$ cat config.mk
export PLATFORM = asap7
export DESIGN_NAME = lector_banco
export DESIGN_NICKNAME = d
export VERILOG_FILES = /design/src/rtl/lector_banco.sv
export SDC_FILE = /design/constraint.sdc
export NUM_CORES = 1
export LEC_CHECK = 0
export ABC_AREA = 1
export ABC_CLOCK_PERIOD_IN_PS = 575
export BUFFER_PORTS_ARGS = -buffer_cell BUFx3_ASAP7_75t_R
export CORE_UTILIZATION = 40
export CORNER = WC
export DETAILED_ROUTE_END_ITERATION = 8
export HOLD_SLACK_MARGIN = 10.0
export PLACE_DENSITY = 0.62
export REMOVE_ABC_BUFFERS = 1
export SLEW_MARGIN = 20
export SYNTH_ARGS = -nofsm -noshare
export SYNTH_HDL_FRONTEND = slang
export SYNTH_SLANG_ARGS = --single-unit
$ cat constraint.sdc
# times in ps, capacitances in fF
create_clock -name clk -period 575 [get_ports clk]
set_input_delay 28.75 -clock clk [delete_from_list [all_inputs] [get_ports clk]]
set_output_delay 28.75 -clock clk [all_outputs]
set_load 1 [all_outputs]
$ cat src/rtl/lector_banco.sv
// Sequential read-out engine for the register bank.
// On an accepted start it walks base..base+count-1 (mod NREG), fetching two
// registers per bank access through RA1/RA2, and streams each word out over a
// valid/ready interface. It never writes the bank.
//
// state   | meaning
// --------+-----------------------------------------------------------
// S_IDLE  | waiting for start with a non-zero count
// S_FETCH | RA1/RA2 stable, bank data captured at the end of the cycle
// S_SEND0 | presenting the word read through RA1
// S_SEND1 | presenting the word read through RA2
// S_FIN   | one-cycle done pulse, then back to idle
module lector_banco #(
  parameter int NREG = 32,
  parameter int AW   = 5,
  parameter int DW   = 32
) (
  input  logic          clk,
  input  logic          rst_n,
  input  logic          start,
  input  logic [AW-1:0] base,
  input  logic [AW:0]   count,
  output logic [AW-1:0] RA1,
  output logic [AW-1:0] RA2,
  input  logic [DW-1:0] DR1,
  input  logic [DW-1:0] DR2,
  output logic [DW-1:0] out_data,
  output logic [AW-1:0] out_addr,
  output logic          out_last,
  output logic          out_valid,
  input  logic          out_ready,
  output logic          busy,
  output logic          done
);

  typedef enum logic [2:0] {
    S_IDLE,
    S_FETCH,
    S_SEND0,
    S_SEND1,
    S_FIN
  } state_t;

  // Addresses wrap modulo NREG; NREG is a power of two so a mask suffices.
  localparam logic [AW-1:0] ADDR_MASK = AW'(NREG - 1);
  localparam logic [AW-1:0] ADDR_ONE  = AW'(1);
  localparam logic [AW-1:0] ADDR_TWO  = AW'(2);
  localparam logic [AW-1:0] ADDR_TRI  = AW'(3);
  localparam logic [AW:0]   REM_ONE   = (AW+1)'(1);

  state_t        state, state_nxt;
  logic [AW-1:0] ptr;
  logic [AW:0]   rem;
  logic [DW-1:0] buf0, buf1;
  logic [AW-1:0] addr0, addr1;

  logic accept;
  logic hs;
  logic last_word;

  assign accept    = (state == S_IDLE) && start && (count != '0);
  assign hs        = out_valid && out_ready;
  assign last_word = (rem == REM_ONE);

  // State register.
  always_ff @(posedge clk or negedge rst_n) begin
    if (!rst_n) state <= S_IDLE;
    else        state <= state_nxt;
  end

  // Next-state logic.
  always_comb begin
    state_nxt = state;
    case (state)
      S_IDLE:  if (accept) state_nxt = S_FETCH;
      S_FETCH: state_nxt = S_SEND0;
      S_SEND0: if (hs) state_nxt = last_word ? S_FIN : S_SEND1;
      S_SEND1: if (hs) state_nxt = last_word ? S_FIN : S_FETCH;
      S_FIN:   state_nxt = S_IDLE;
      default: state_nxt = S_IDLE;
    endcase
  end

  // Pointer, remaining-word down-counter, bank addresses and word buffers.
  // RA1/RA2 move only on the edge that enters FETCH, so the bank data is
  // settled for the whole FETCH cycle.
  always_ff @(posedge clk or negedge rst_n) begin
    if (!rst_n) begin
      ptr   <= '0;
      rem   <= '0;
      RA1   <= '0;
      RA2   <= '0;
      buf0  <= '0;
      buf1  <= '0;
      addr0 <= '0;
      addr1 <= '0;
    end else begin
      case (state)
        S_IDLE: begin
          if (accept) begin
            ptr <= base;
            rem <= count;
            RA1 <= base;
            RA2 <= (base + ADDR_ONE) & ADDR_MASK;
          end
        end
        S_FETCH: begin
          buf0  <= DR1;
          buf1  <= DR2;
          addr0 <= RA1;
          addr1 <= RA2;
        end
        S_SEND0: begin
          if (hs) rem <= rem - REM_ONE;
        end
        S_SEND1: begin
          if (hs) begin
            rem <= rem - REM_ONE;
            ptr <= (ptr + ADDR_TWO) & ADDR_MASK;
            if (!last_word) begin
              RA1 <= (ptr + ADDR_TWO) & ADDR_MASK;
              RA2 <= (ptr + ADDR_TRI) & ADDR_MASK;
            end
          end
        end
        default: ;
      endcase
    end
  end

  // Output stage decoded from state; the buffers hold across stalls, so the
  // presented word stays stable until it is accepted.
  always_comb begin
    out_valid = 1'b0;
    out_data  = '0;
    out_addr  = '0;
    out_last  = 1'b0;
    busy      = (state != S_IDLE);
    done      = (state == S_FIN);
    case (state)
      S_SEND0: begin
        out_valid = 1'b1;
        out_data  = buf0;
        out_addr  = addr0;
        out_last  = last_word;
      end
      S_SEND1: begin
        out_valid = 1'b1;
        out_data  = buf1;
        out_addr  = addr1;
        out_last  = last_word;
      end
      default: ;
    endcase
  end

endmodule

$ cat asap7_excerpts/config.mk
# Some lines of asap7/config.mk
# The design's config.mk overrides what is set with ?=.
export DONT_USE_CELLS          = *x1p*_ASAP7* *xp*_ASAP7*
export DONT_USE_CELLS          += SDF* ICG*
export IO_PLACER_H             ?= M4
export IO_PLACER_V             ?= M5
export MIN_ROUTING_LAYER       ?= M2
export MIN_CLK_ROUTING_LAYER   ?= M4
export MAX_ROUTING_LAYER       ?= M7
$ cat asap7_excerpts/tech.lef
# Some lines of asap7/lef/asap7_tech_1x_201209.lef
LAYER M1
  TYPE ROUTING ;
  DIRECTION VERTICAL ;
  PITCH 0.036 ;
  WIDTH 0.018 ;
END M1
LAYER M2
  TYPE ROUTING ;
  DIRECTION HORIZONTAL ;
  WIDTH 0.018 ;
  PITCH 0.045 0.036 ;
END M2
LAYER M3
  TYPE ROUTING ;
  DIRECTION VERTICAL ;
  PITCH 0.036 ;
  WIDTH 0.018 ;
END M3
LAYER M4
  TYPE ROUTING ;
  DIRECTION HORIZONTAL ;
  PITCH 0.048 ;
  WIDTH 0.024 ;
END M4
LAYER M5
  TYPE ROUTING ;
  DIRECTION VERTICAL ;
  PITCH 0.048 ;
  WIDTH 0.024 ;
END M5
LAYER M6
  TYPE ROUTING ;
  DIRECTION HORIZONTAL ;
  PITCH 0.064 ;
  WIDTH 0.032 ;
END M6
LAYER M7
  TYPE ROUTING ;
  DIRECTION VERTICAL ;
  PITCH 0.064 ;
  WIDTH 0.032 ;
  TYPE ROUTING ;
  DIRECTION VERTICAL ;
END M7
# Some lines of asap7/lef/asap7sc7p5t_28_R_1x_220121a.lef
SITE asap7sc7p5t
  CLASS CORE ;
  SIZE 0.054 BY 0.270 ;
END asap7sc7p5t
$ cat asap7_excerpts/setRC.tcl
# Some lines of asap7/setRC.tcl
# kohm/um and fF/um, for estimates until the routed wires are extracted.
set_layer_rc -layer M2 -resistance 4.62311E-02 -capacitance 1.84542E-01
set_layer_rc -layer M3 -resistance 3.63251E-02 -capacitance 1.53955E-01
set_layer_rc -layer M4 -resistance 2.03083E-02 -capacitance 1.89434E-01
set_layer_rc -layer M5 -resistance 1.93005E-02 -capacitance 1.71593E-01
set_layer_rc -layer M6 -resistance 1.18619E-02 -capacitance 1.76146E-01
set_layer_rc -layer M7 -resistance 1.25311E-02 -capacitance 1.47030E-01
set_wire_rc -signal -resistance 3.23151E-02 -capacitance 1.73323E-01
set_wire_rc -clock -resistance 5.13971E-02 -capacitance 1.44549E-01
$ cat asap7_excerpts/cells.lib
/* An excerpt, not the whole library; the values are those that the flow read. Cells: for some kinds
   of gate, the type with the most total area after synthesis of the first run. Some cells of the
   worst setup path after synthesis of the first run are included. Delay tables are given for some
   arcs of that path, cut to the rows and columns near its slews and loads. Where several tables fit
   an arc's edges, the slowest sets its delay; tables that set no delay on this path are left out.
   All files have the units and conditions of the first. Other cells, attributes and tables are
   omitted. */
/* asap7/lib/NLDM/asap7sc7p5t_AO_RVT_SS_nldm_211120.lib.gz */
library (asap7sc7p5t_AO_RVT_SS_nldm_211120) {
  delay_model : table_lookup;
  capacitive_load_unit (1,ff);
  leakage_power_unit : "1pW";
  time_unit : "1ps";
  voltage_unit : "1V";
  nom_temperature : 100;
  nom_voltage : 0.63;
  operating_conditions (PVT_0P63V_100C) {
    process : 1;
    temperature : 100;
    voltage : 0.63;
  }
  lu_table_template (delay_template_7x7_x1) {
    variable_1 : input_net_transition;
    variable_2 : total_output_net_capacitance;
  }
  cell (AO21x1_ASAP7_75t_R) {
    area : 0.08748;
    leakage_power () {
      value : 1595.57;
    }
    pin (Y) {
      direction : output;
      function : "(A1 * A2) + (B)";
    }
    pin (A1) {
      direction : input;
      capacitance : 0.514506;
    }
    pin (A2) {
      direction : input;
      capacitance : 0.528252;
    }
    pin (B) {
      direction : input;
      capacitance : 0.529141;
    }
  }
  cell (AOI21x1_ASAP7_75t_R) {
    area : 0.11664;
    pin (Y) {
      direction : output;
      function : "(!A1 * !B) + (!A2 * !B)";
      timing () {
        related_pin : "B";
        timing_sense : negative_unate;
        timing_type : combinational;
        when : "(A1 * !A2)";
        cell_rise (delay_template_7x7_x1) {
          index_1 ("40, 80");
          index_2 ("0.72, 1.44");
          values ( \
            "24.5949, 30.3571", \
            "31.1011, 38.696" \
          );
        }
      }
    }
    pin (A1) {
      direction : input;
      capacitance : 1.02945;
    }
    pin (A2) {
      direction : input;
      capacitance : 0.885352;
    }
    pin (B) {
      direction : input;
      capacitance : 1.06635;
    }
  }
}
/* asap7/lib/NLDM/asap7sc7p5t_INVBUF_RVT_SS_nldm_220122.lib.gz */
library (asap7sc7p5t_INVBUF_RVT_SS_nldm_211120) {
  lu_table_template (delay_template_7x7_x1) {
    variable_1 : input_net_transition;
    variable_2 : total_output_net_capacitance;
  }
  cell (BUFx6f_ASAP7_75t_R) {
    area : 0.1458;
    pin (Y) {
      direction : output;
      function : "A";
      timing () {
        related_pin : "A";
        timing_sense : positive_unate;
        timing_type : combinational;
        cell_fall (delay_template_7x7_x1) {
          index_1 ("40, 80");
          index_2 ("5.76, 11.52");
          values ( \
            "39.0962, 44.7122", \
            "49.4843, 55.4354" \
          );
        }
      }
    }
    pin (A) {
      direction : input;
      capacitance : 1.11924;
    }
  }
  cell (INVx1_ASAP7_75t_R) {
    area : 0.04374;
    leakage_power () {
      value : 707.158;
    }
    pin (Y) {
      direction : output;
      function : "!A";
    }
    pin (A) {
      direction : input;
      capacitance : 0.578766;
    }
  }
}
/* asap7/lib/NLDM/asap7sc7p5t_OA_RVT_SS_nldm_211120.lib.gz */
library (asap7sc7p5t_OA_RVT_SS_nldm_211120) {
  lu_table_template (delay_template_7x7_x1) {
    variable_1 : input_net_transition;
    variable_2 : total_output_net_capacitance;
  }
  cell (OA21x2_ASAP7_75t_R) {
    area : 0.10206;
    pin (Y) {
      direction : output;
      function : "(A1 * B) + (A2 * B)";
      timing () {
        related_pin : "B";
        timing_sense : positive_unate;
        timing_type : combinational;
        when : "(A1 * !A2)";
        cell_rise (delay_template_7x7_x1) {
          index_1 ("10, 20, 40");
          index_2 ("1.44, 2.88, 5.76");
          values ( \
            "32.7354, 38.5181, 48.6489", \
            "35.238, 41.0318, 51.1656", \
            "40.1875, 45.9779, 56.11" \
          );
        }
      }
    }
    pin (A1) {
      direction : input;
      capacitance : 0.513005;
    }
    pin (A2) {
      direction : input;
      capacitance : 0.542924;
    }
    pin (B) {
      direction : input;
      capacitance : 0.531608;
    }
  }
}
/* asap7/lib/NLDM/asap7sc7p5t_SEQ_RVT_SS_nldm_220123.lib */
library (asap7sc7p5t_SEQ_RVT_SS_nldm_220123) {
  cell (DFFASRHQNx1_ASAP7_75t_R) {
    area : 0.37908;
    leakage_power () {
      value : 4004.39;
    }
    pin (QN) {
      direction : output;
      function : "IQN";
    }
    pin (CLK) {
      direction : input;
      capacitance : 0.433982;
    }
    pin (D) {
      direction : input;
      capacitance : 0.527811;
    }
    pin (RESETN) {
      direction : input;
      capacitance : 0.704025;
    }
    pin (SETN) {
      direction : input;
      capacitance : 1.02641;
    }
    ff (IQN,IQNN) {
      clear : "!SETN";
      clocked_on : "CLK";
      next_state : "!D";
      preset : "!RESETN";
    }
  }
}
/* asap7/lib/NLDM/asap7sc7p5t_SIMPLE_RVT_SS_nldm_211120.lib.gz */
library (asap7sc7p5t_SIMPLE_RVT_SS_nldm_211120) {
  lu_table_template (delay_template_7x7_x1) {
    variable_1 : input_net_transition;
    variable_2 : total_output_net_capacitance;
  }
  cell (NOR2x1_ASAP7_75t_R) {
    area : 0.08748;
    leakage_power () {
      value : 1352.53;
    }
    pin (Y) {
      direction : output;
      function : "(!A * !B)";
    }
    pin (A) {
      direction : input;
      capacitance : 0.940205;
    }
    pin (B) {
      direction : input;
      capacitance : 0.955654;
    }
  }
  cell (NOR2x2_ASAP7_75t_R) {
    area : 0.1458;
    pin (Y) {
      direction : output;
      function : "(!A * !B)";
      timing () {
        related_pin : "B";
        timing_sense : negative_unate;
        timing_type : combinational;
        cell_fall (delay_template_7x7_x1) {
          index_1 ("40, 80");
          index_2 ("5.76, 11.52");
          values ( \
            "34.0992, 48.1849", \
            "46.5631, 63.4651" \
          );
        }
      }
    }
    pin (A) {
      direction : input;
      capacitance : 1.81013;
    }
    pin (B) {
      direction : input;
      capacitance : 1.92722;
    }
  }
}
* Use of the excerpt's cells after synthesis of the first run *
instances and area
  library cell      count  total area (um^2)
  DFFASRHQNx1       98     37.150
  NOR2x1            88     7.698
  AO21x1            84     7.348
  INVx1             101    4.418
  AOI21x1           15     1.750
  OA21x2            8      0.816
  NOR2x2            3      0.437
  BUFx6f            2      0.292
  other types (20)  156    16.825
  all cells         555    76.735

* Cell delays on the worst setup path before layout of the first run *
OpenSTA, ideal clock, no wires.

launch
  path type = register -> register
  launch clock arrival = 0.0 ps

arc by arc
  library cell  timing arc  edges       input transition (ps)  load (fF)  arc delay (ps)  output arrival (ps)
  DFFASRHQNx1   CLK->QN     rise->fall  0.0                    5.01       117.3           117.3
  NAND2x1       B->Y        fall->rise  80.0                   2.88       52.7            169.9
  NOR2x2        B->Y        rise->fall  62.8                   6.94       44.4            214.4
  AOI21x1       B->Y        fall->rise  48.6                   1.07       29.0            243.3
  AOI21x1       B->Y        rise->fall  35.1                   3.03       28.9            272.2
  BUFx6f        A->Y        fall->fall  46.2                   8.51       43.4            315.6
  NAND2x1       B->Y        fall->rise  22.3                   1.41       22.9            338.5
  OA21x2        B->Y        rise->rise  31.4                   0.53       34.4            372.9

end of the path
  arrival = 372.9 ps
  required time = 540.9 ps
  path slack = 168.0 ps

==> results of run 1 <==
## flip-flops by register name (all words and copies together) (netlist names)
signal	count
state	3
ptr	5
addr1	5
addr0	5
buf1	32
buf0	32
RA1	5
rem	6
RA2	5
## final cells by class
type / instances / area (um2)
tie: 98 / 4.29
multi-input combinational: 320 / 32.3
clock buffer: 12 / 1.53
fill: 997 / 78.3
clock inverter: 4 / 0.365
sequential: 98 / 37.1
tap: 102 / 2.97
timing repair buffer: 359 / 28.7
inverter: 105 / 4.71
## tightest hold or removal path, stage by stage
cell and delay, ps:
BUFx2 23, BUFx3 27, INVx1 12, OA21x2 34, OAI21x1 14
## cell usage in the layout (no fill, tap or decap), types with 2 or more instances in the layout
cell type / instances
AND2x2: 6
AND3x1: 8
AO21x1: 84
AO22x1: 37
AOI21x1: 15
AOI22x1: 2
BUFx10: 3
BUFx2: 223
BUFx3: 129
BUFx4: 10
BUFx5: 2
DFFASRHQNx1: 98
INVx1: 101
INVx2: 2
INVx3: 2
INVx4: 2
NAND2x1: 19
NAND2x2: 2
NOR2x1: 88
NOR2x2: 3
OA21x2: 8
OAI21x1: 36
OR3x1: 3
TIEHIx1: 98
XOR2x2: 4
## report_power, final
group / internal (mW) / switching (mW) / leakage, nW
clock network: 0.0423 / 0.0528 / 33.6
logic: 0.316 / 0.287 / 848
registers: 0.269 / 0.0579 / 227
## per-stage QoR
| stage | worst slack, ps | setup TNS (ps) |
|---|---|---|
| after floorplan | -538 | -39998 |
| after global placement | 84.1 | 0 |
| after detailed placement | 69.4 | 0 |
| after CTS | 13.7 | 0 |
| after global routing | 3.33 | 0 |
| final | 29.0 | 0 |
## routing by layer
layer | vias up | part of all wire | GRT usage
M2 | 3425 | 0.38 | 0.191
M3 | 322 | 0.48 | 0.165
M5 | 0 | 0.039 | 0.0273
M7 | - | 0 | 0
M6 | 0 | 0 | 0
M4 | 75 | 0.096 | 0.0245
M1 | 2542 | - | -
## path summary, 6_finish.rpt
kind                               end  slack, ps
max in group asynchronous       ptr[2]        442
min                             RA1[0]         14
max reg2reg                     RA2[3]         40
min in group asynchronous     buf1[18]         29
min reg2reg                     ptr[3]         90
max                        out_data[8]         29
## cells by family (layout without fill, tap and decap cells)
kind of cell / after synthesis / count (layout) / synth area share
buf+inv: 136 / 480 / 0.0944
compound gates: 184 / 184 / 0.256
flops: 98 / 98 / 0.484
xor+xnor: 5 / 5 / 0.0105
other cells: 1 / 98 / 0.000570
simple gates: 131 / 131 / 0.154
## repair_timing
item	4_1_cts	5_1_grt
setup endpoints to repair	0	15
hold buffers	177	45
hold endpoints to repair	150	91
resized for setup	0	1
==> results.md, run 1 <==
* Port bufs at approximately 130
* Aggregate global routing overflow at 0
* Final core utilization at 0.589
* CTS tree: built
* Share of cells above drive strength 1 at 0.407
* Mapped Avg Cell Area at around 0.14 um2
* Worst setup SP type: flip-flop
* CTS root buf: BUFx4
* Dpl hpwl at 1090 um
* Area after DPL at a little over 90 um2
* M3 wire len at ~800 um
* Synth warn at 1
* First-pass GRT wire length at 2730 um
* # H-tree levels at 3
* # Post-CTS Setup Buffers at 0
* Crit path time final at 546 ps
* Routed WL at 1680 um
* Vias in the first global route at 5979
* RSZ-0062 raised after global routing: false
* Synth area leaders: DFFASRHQNx1 (48%), NOR2x1 (10%), AO21x1 (9.6%)
* Top post-synthesis cells by count: INVx1 (101), DFFASRHQNx1 (98), NOR2x1 (88)
* Area share of the leading cell type in the synthesized netlist at 0.484
* Chip height at 15.9 um
* Core area at 190 um2
* Synth-to-Final Area Change at 46.0%
* Crit path from: state[1]
* Clk pin slew, worst setup/hold paths at 42 ps
* Reg-to-reg startpoint: state[1]
* Worst path required time at 546 ps
* Synthesized area at between 70 and 80 um2
* Fmax at 1.83 GHz
* CP max stage cell: DFFASRHQNx1
* Antenna cells at 0
* Total power at 1.03 mW
* Reg2Reg Depth at 7
* HP Start: base[0]
* VDD IR max at 4.18 mV
* Initial DRC count at 112
* Cell family with most CP delay: buffers and inverters
* Cts bufs inserted at 9
* Outcome: finished clean
* Worst hold margin at 13.9 ps
* Ys async rst share at 1.00
* Initial Util at 0.403
* Synth Instances at 555
* Placer congestion estimate at roughly 0.56
* Crit path buffers/inverters at 3
* Cell with the most instances after synthesis: INVx1
* Slew HR at 0.222
* Worst-Skew Late Latency at 96 ps
* Setup Skew at 6.32 ps
* FP Rows at 51
* Cell variety after synth at 28
* Wire per inst at 1.53 um
* Seq/Total Area, Yosys at 0.484
* Final std cells w/o fill at 1098
* GR Util All Layers at 0.0830
* Die ar. at around 250 um2
* Leakage at about 1100 nW
* ANT nets after route at 0
* Die width at roughly 16 um
* Primary FF master, synth: DFFASRHQNx1
* Residual DRC count at 0
* Final hold vios at 0
* Pwr dens at 9160 nW/um2
* Slew Limit Fails at 0
* Max stage delay on crit path at 136 ps
* I/O pins at 130
* Slew @ Worst Pin at 249 ps
* CP endpoint kind: output port
* Via/cell ratio at ~5.8
* Synthesis-stage register bit count at 98
* Nets at around 1100
* CP Cell Sequence: INVx1 > AND3x1 > BUFx4f > AO22x1 > BUFx3
* WL M4 at 162 um
* Total of max-cap violations at 0
* Setup-failing EPs final at 0
* Via count at 6364
* Drt first pass iters at 4
* Cell taking the most area after synthesis: DFFASRHQNx1
* Cells after DPL at around 860
* Hold crit path type: input port to flip-flop
* Hold path cells at 5
* Ratio of final minimum period to clock period at 0.950
* CP arrival at between 500 and 600 ps
* Routed M2 length at 636 um
* Largest net degree at the start of global routing at 90
* Critical path depth at 5
* Crit-path max FO at 29
* CTS sink cnt at 98
* Fin area at approximately 110 um2
* Kind of critical path: flip-flop to output port
* Clock Path Buffers at 2
(Power assumes the default switching activity.)
==> inputs of run 2 (changes only) <==
--- a/config.mk
+++ b/config.mk
@@ -6,13 +6,13 @@
 export NUM_CORES = 1
 export LEC_CHECK = 0
 export ABC_AREA = 1
-export ABC_CLOCK_PERIOD_IN_PS = 575
+export ABC_CLOCK_PERIOD_IN_PS = 690
 export BUFFER_PORTS_ARGS = -buffer_cell BUFx3_ASAP7_75t_R
 export CORE_UTILIZATION = 40
 export CORNER = WC
 export DETAILED_ROUTE_END_ITERATION = 8
 export HOLD_SLACK_MARGIN = 10.0
-export PLACE_DENSITY = 0.62
+export PLACE_DENSITY = 0.73
 export REMOVE_ABC_BUFFERS = 1
 export SLEW_MARGIN = 20
 export SYNTH_ARGS = -nofsm -noshare
==> constraint.sdc (replaced) <==
# times in ps, capacitances in fF
create_clock -name clk -period 690 [get_ports clk]
set_input_delay 34.5 -clock clk [delete_from_list [all_inputs] [get_ports clk]]
set_output_delay 34.5 -clock clk [all_outputs]
set_load 1 [all_outputs]
==> run 2 against run 1 <==
  * Cell area shrank 2.5%
  * Non-clock buffer count is 30 lower
  * Via count decreased by 1.6%
  * Clock power shrank 23%
  * Cell count decreased by 2.7%
  * Highest routed layer unchanged
  * Register-to-register slack improved by 140 ps
==> results.md, run 2 (synthesized netlist as in run 1, its figures left out) <==
* WL M4 at 190 um (was 162 um)
* Nets at 1040 (was 1070)
* Synth-to-Final Area Change at 42.4% (was 46.0%)
* Setup-failing EPs final at 0 (unchanged)
* Slew Limit Fails at 0 (unchanged)
* Worst path required time at 656 ps (was 546 ps)
* Fin area at 109 um2 (was 112 um2)
* Clk pin slew, worst setup/hold paths at 41 ps (was 42 ps)
* Die ar. at 251 um2 (unchanged)
* M3 wire len at 819 um (was 815 um)
* GR Util All Layers at 0.0811 (was 0.0830)
* Aggregate global routing overflow at 0 (unchanged)
* Ratio of final minimum period to clock period at 0.793
* Final std cells w/o fill at 1068 (was 1098)
* Slew HR at 0.413 (was 0.222)
* PnR worst setup slack at 143 ps (was 29.0 ps)
* Cts bufs inserted at 9 (unchanged)
* Regs by FF count: buf0 (32), buf1 (32), rem (6) (unchanged)
* Port bufs at 129 (unchanged)
* Chip height at 15.9 um (unchanged)
* ANT nets after route at 0 (unchanged)
* CTS tree: built (unchanged)
* I/O pins at 130 (unchanged)
* Initial Util at 0.403 (unchanged)
* Commonest cells after routing, fill and taps aside: BUFx2 (196), BUFx3 (130), INVx1 (101) (was BUFx2 (223), BUFx3 (129), INVx1 (101))
* RSZ-0062 raised after global routing: false (unchanged)
* Commonest non-fill, non-tap cell in the layout: BUFx2 (unchanged)
* Worst setup SP type: flip-flop (unchanged)
* Routed M2 length at 623 um (was 636 um)
* Slew @ Worst Pin at 188 ps (was 249 ps)
* Pwr dens at 7360 nW/um2 (was 9160 nW/um2)
* Core area at 190 um2 (unchanged)
* Drt first pass iters at 4 (unchanged)
* CTS root buf: BUFx4 (unchanged)
* Vias in the first global route at 5838 (was 5979)
* Antenna cells at 0 (unchanged)
* Outcome: finished clean (unchanged)
* Total power at 804 uW (was 1.03 mW)
* VDD IR max at 2.19 mV (was 4.18 mV)
* Leakage at 1060 nW (was 1110 nW)
* Crit path time final at 547 ps
* Placer congestion estimate at 0.536 (was 0.556)
* Routed WL at 1690 um (was 1680 um)
* Share of cells above drive strength 1 at 0.388 (was 0.407)
* Total of max-cap violations at 0 (unchanged)
* Initial DRC count at 152 (was 112)
* Largest net degree at the start of global routing at 63 (was 90)
* Residual DRC count at 0 (unchanged)
* Area after DPL at 93.4 um2 (was 93.3 um2)
* Wire per inst at 1.58 um (was 1.53 um)
* Hold crit path type: input port to flip-flop (unchanged)
* First-pass GRT wire length at 2680 um (was 2730 um)
* Via/cell ratio at 5.86 (was 5.80)
* Dpl hpwl at 1060 um (was 1090 um)
* Setup Skew at 6.34 ps (was 6.32 ps)
* Via count at 6263 (was 6364)
* FP Rows at 51 (unchanged)
* CP endpoint kind: output port (unchanged)
* Cells after DPL at 859 (was 858)
* CTS sink cnt at 98 (unchanged)
* CP arrival at 513 ps (was 517 ps)
* Crit-path max FO at 37 (was 29)
* Final hold vios at 0 (unchanged)
* Fmax at 1.83 GHz
* Die width at 15.9 um (unchanged)
* Post-place setup slack at 190 ps (was 69.4 ps)
* Clock Path Buffers at 2 (unchanged)
* # fillers at 950 (was 997)
* Kind of critical path: flip-flop to output port (unchanged)
* Final setup TNS at 0 ps (unchanged)
* # H-tree levels at 3 (unchanged)
* Worst-Skew Late Latency at 95 ps (was 96 ps)
-- run 2: cell count changes in the layout (fill, tap and decap cells not counted), sizes merged --
| cell | previous run | this run |
|---|---|---|
| BUF | 371 | 342 |
| INV | 109 | 108 |
-- run 2: final timing paths --
kind / start / endpoint / slack, ps / cells past startpoint
max: state[1] / out_data[0] / 143 / 5
min: count[4] / rem[4] / 16 / 5
max reg2reg: state[0] / rem[5] / 181 / 7
min reg2reg: rem[3] / rem[3] / 91 / 1
max in group asynchronous: rst_n / rem[2] / 560 / 5
min in group asynchronous: rst_n / buf1[29] / 35 / 5
-- run 2: what timing repair did --
action	CTS	global route
setup buffers	0	0
hold buffers	167	26
hold endpoints to repair	115	30
-- run 2: per-stage QoR --
stage / hold slack (ps) / utilization
after floorplan: 6.25 / -
after global placement: 68.6 / 0.491
after detailed placement: 69.1 / 0.491
after CTS: 10.0 / 0.564
after global routing: 9.08 / 0.574
final: 15.6 / 0.574
-- run 2: area by class of cell --
| type | count | area [um2] | share of cell area |
|---|---|---|---|
| Tie cell | 98 | 4.29 | 0.0392 |
| Clock inverter | 3 | 0.277 | 0.00254 |
| Timing Repair Buffer | 329 | 26.1 | 0.239 |
| Multi-Input combinational cell | 320 | 32.3 | 0.296 |
| Clock buffer | 13 | 1.41 | 0.0129 |
| Sequential cell | 98 | 37.1 | 0.340 |
| Inverter | 105 | 4.71 | 0.0431 |
| Tap cell | 102 | 2.97 | 0.0272 |
-- run 2: power breakdown --
part | switching (mW) | internal, mW
Sequential | 0.0486 | 0.224
Combinational | 0.228 | 0.229
Clock | 0.0430 | 0.0302
Total | 0.320 | 0.484
-- run 2: worst max-delay path, cell delays in order, from the launching register on --
cell and delay [ps]:
DFFASRHQNx1 135, INVx1 35, AND3x1 47, BUFx2 101
AO22x1 64, BUFx3 32
-- run 2: per-layer routing --
metal | share of wire | track usage
M2 | 0.37 | 0.188
M3 | 0.48 | 0.161
M4 | 0.11 | 0.0245
M5 | 0.033 | 0.0243
M6 | 0 | 0
M7 | 0 | 0
==> inputs of run 3 (changes only) <==
--- a/config.mk
+++ b/config.mk
@@ -6,13 +6,13 @@
 export NUM_CORES = 1
 export LEC_CHECK = 0
 export ABC_AREA = 1
-export ABC_CLOCK_PERIOD_IN_PS = 690
+export ABC_CLOCK_PERIOD_IN_PS = 450
 export BUFFER_PORTS_ARGS = -buffer_cell BUFx3_ASAP7_75t_R
 export CORE_UTILIZATION = 40
 export CORNER = WC
 export DETAILED_ROUTE_END_ITERATION = 8
 export HOLD_SLACK_MARGIN = 10.0
-export PLACE_DENSITY = 0.73
+export PLACE_DENSITY = 0.75
 export REMOVE_ABC_BUFFERS = 1
 export SLEW_MARGIN = 20
 export SYNTH_ARGS = -nofsm -noshare
==> constraint.sdc (replaced) <==
# times in ps, capacitances in fF
create_clock -name clk -period 450 [get_ports clk]
set_input_delay 22.5 -clock clk [delete_from_list [all_inputs] [get_ports clk]]
set_output_delay 22.5 -clock clk [all_outputs]
set_load 1 [all_outputs]
==> run 3 against run 2 <==
  * Clock power increased by 50%
  * Hold slack improved by 2.9 ps
  * Sequential power increased by 51%
  * Routed wire length increased by 6.4%
  * Critical endpoint is now out_addr[2]
  * Sequential share of layout area decreased by 2.0 points
  * Combinational power increased by 83%
  * Clock skew about the same
  * Cell area increased by 6.1%
  * Non-clock buffer count increased by 62
  * Largest cell class unchanged
  * Utilization increased by 3.5 points
  * Register-to-register slack got worse by 160 ps
  * Critical path depth increased by 1
==> results.md, run 3 (synthesized netlist as in run 1, its figures left out) <==
* Fmax at 2.24 GHz
* Pwr dens at 11700 nW/um2 (was 7360 nW/um2)
* Final std cells w/o fill at 1131 (was 1068)
* GR M4 Demand/Resource at 0.0215 (was 0.0245)
* Clk pin slew, worst setup/hold paths at 43 ps (was 41 ps)
* Antenna cells at 0 (unchanged)
* CP arrival at 423 ps (was 513 ps)
* Slew @ Worst Pin at 176 ps (was 188 ps)
* Chip height at 15.9 um (unchanged)
* VDD IR max at 3.10 mV (was 2.19 mV)
* Initial DRC count at 114 (was 152)
* Setup-failing EPs final at 0 (unchanged)
* Crit-path max FO at 24 (was 37)
* M3 Use GR at 0.181 (was 0.161)
* Hold path cells at 6 (was 5)
* Gr busiest metal: M2 (unchanged)
* # H-tree levels at 3 (unchanged)
* Slew HR at 0.449 (was 0.413)
* I/O pins at 130 (unchanged)
* RSZ-0062 raised after global routing: true (was false)
* Residual DRC count at 0 (unchanged)
* Wire per inst at 1.59 um (was 1.58 um)
* Ratio of final minimum period to clock period at 0.991
* Port bufs at 129 (unchanged)
* First-pass GRT wire length at 2810 um (was 2680 um)
* GR Util All Layers at 0.0861 (was 0.0811)
* CP endpoint kind: output port (unchanged)
* ANT nets after route at 0 (unchanged)
* Worst path required time at 428 ps (was 656 ps)
* FP Rows at 51 (unchanged)
* Regs by FF count: buf0 (32), buf1 (32), rem (6) (unchanged)
* CP max stage cell: DFFASRHQNx1 (unchanged)
* Drt first pass iters at 3 (was 4)
* Cell family with most CP delay: buffers and inverters (unchanged)
* Via count at 6458 (was 6263)
* Cts bufs inserted at 9 (unchanged)
* Worst hold margin at 18.6 ps (was 15.6 ps)
* Final setup TNS at 0 ps (unchanged)
* Die width at 15.9 um (unchanged)
* Worst setup SP type: flip-flop (unchanged)
* Largest net degree at the start of global routing at 60 (was 63)
* Clock Path Buffers at 2 (unchanged)
* Final hold vios at 0 (unchanged)
* Placer congestion estimate at 0.530 (was 0.536)
* Die ar. at 251 um2 (unchanged)
* CTS sink cnt at 98 (unchanged)
* Crit path time final at 446 ps
* CTS root buf: BUFx4 (unchanged)
* Share of cells above drive strength 1 at 0.434 (was 0.388)
* Initial Util at 0.403 (unchanged)
* Total power at 1.36 mW (was 804 uW)
* Nets at 1103 (was 1040)
* Kind of critical path: flip-flop to output port (unchanged)
* Via/cell ratio at 5.71 (was 5.86)
* Hold crit path type: input port to flip-flop (unchanged)
* Max stage delay on crit path at 101 ps (was 135 ps)
* Routed WL at 1800 um (was 1690 um)
* CP Cell Sequence: BUFx3 > INVx4 > NOR3x2 > BUFx12f > AO22x1 > BUFx3 (was INVx1 > AND3x1 > BUFx2 > AO22x1 > BUFx3)
* Most used cell, CP: BUFx3
* Slew Limit Fails at 0 (unchanged)
* Setup Skew at 6.31 ps (was 6.34 ps)
* Cells after DPL at 875 (was 859)
* Aggregate global routing overflow at 0 (unchanged)
* Total of max-cap violations at 0 (unchanged)
* Outcome: finished clean (unchanged)
* Leakage at 1190 nW (was 1060 nW)
* Dpl hpwl at 1110 um (was 1060 um)
* CTS tree: built (unchanged)
* Reg2Reg Depth at 9 (was 7)
* Core area at 190 um2 (unchanged)
* Commonest cells after routing, fill and taps aside: BUFx2 (239), BUFx3 (136), INVx1 (100) (was BUFx2 (196), BUFx3 (130), INVx1 (101))
* M2 Usage GRT at 0.191 (was 0.188)
* Vias in the first global route at 6087 (was 5838)
* Crit path buffers/inverters at 4 (was 3)
* Synth-to-Final Area Change at 51.1% (was 42.4%)
* Commonest non-fill, non-tap cell in the layout: BUFx2 (unchanged)
* Critical path depth at 6 (was 5)
* Worst-Skew Late Latency at 96 ps (was 95 ps)
run 3: cell count changes in the layout (fill, tap and decap cells not counted), moves of 6 or more:
cell | previous run | this run
BUFx2 | 196 | 239
AO22x1 | 37 | 31
AO22x2 | 0 | 6
BUFx3 | 130 | 136
BUFx6f | 2 | 8
run 3: final cells by class:
| type | instances | area (um2) |
|---|---|---|
| well taps | 102 | 2.97 |
| flip-flops and latches | 98 | 37.1 |
| clock buffers | 11 | 1.17 |
| tie cells | 98 | 4.29 |
| inverters | 105 | 4.72 |
| fillers | 943 | 74.4 |
| clock inverters | 5 | 0.656 |
| multi-input cells | 321 | 32.8 |
| repair buffers | 391 | 32.1 |
run 3: worst paths after layout:
| check | end | from | slack, ps |
|---|---|---|---|
| min in group asynchronous | rem[4] | rst_n | 36 |
| max | out_addr[2] | state[2] | 4 |
| max in group asynchronous | buf1[31] | rst_n | 275 |
| min reg2reg | rem[3] | rem[3] | 91 |
| min | RA2[4] | base[4] | 19 |
| max reg2reg | RA2[1] | state[1] | 18 |
run 3: power breakdown:
| group | switching, mW | total, mW | internal (mW) |
|---|---|---|---|
| clock network | 0.0692 | 0.110 | 0.0407 |
| logic | 0.393 | 0.838 | 0.444 |
| registers | 0.0692 | 0.413 | 0.344 |
run 3: per-layer routing:
metal | part of all wire | wire [um]
M2 | 0.35 | 631
M3 | 0.51 | 921
M4 | 0.096 | 173
M5 | 0.040 | 72
M6 | 0 | 0
M7 | 0 | 0
run 3: worst register-to-register path: cells and delay by family (launching register included):
kind                   cells  stage delay [ps]
buffers and inverters      4              165
flip-flops                 1               95
AND/OR/NAND/NOR            2               75
AO/OA/AOI/OAI              3               68
run 3: timing repair:
action                                 4_1_cts  5_1_grt
setup buffers                                4        3
endpoints found under the hold margin      141      114
setup endpoints to repair                   37       49
gates resized for setup                     21       19
gates cloned                                 4        2
pin swaps                                    0        3
hold buffers                               183       42
run 3: per-stage QoR:
| step | util | instance area, um2 | setup slack (ps) |
|---|---|---|---|
| after floorplan | - | 78.4 | -663 |
| after global placement | 0.498 | 94.9 | 36.5 |
| after detailed placement | 0.498 | 94.9 | 30.4 |
| after CTS | 0.585 | 111 | 1.26 |
| after global routing | 0.609 | 116 | -11.4 |
| final | 0.609 | 116 | 4.12 |
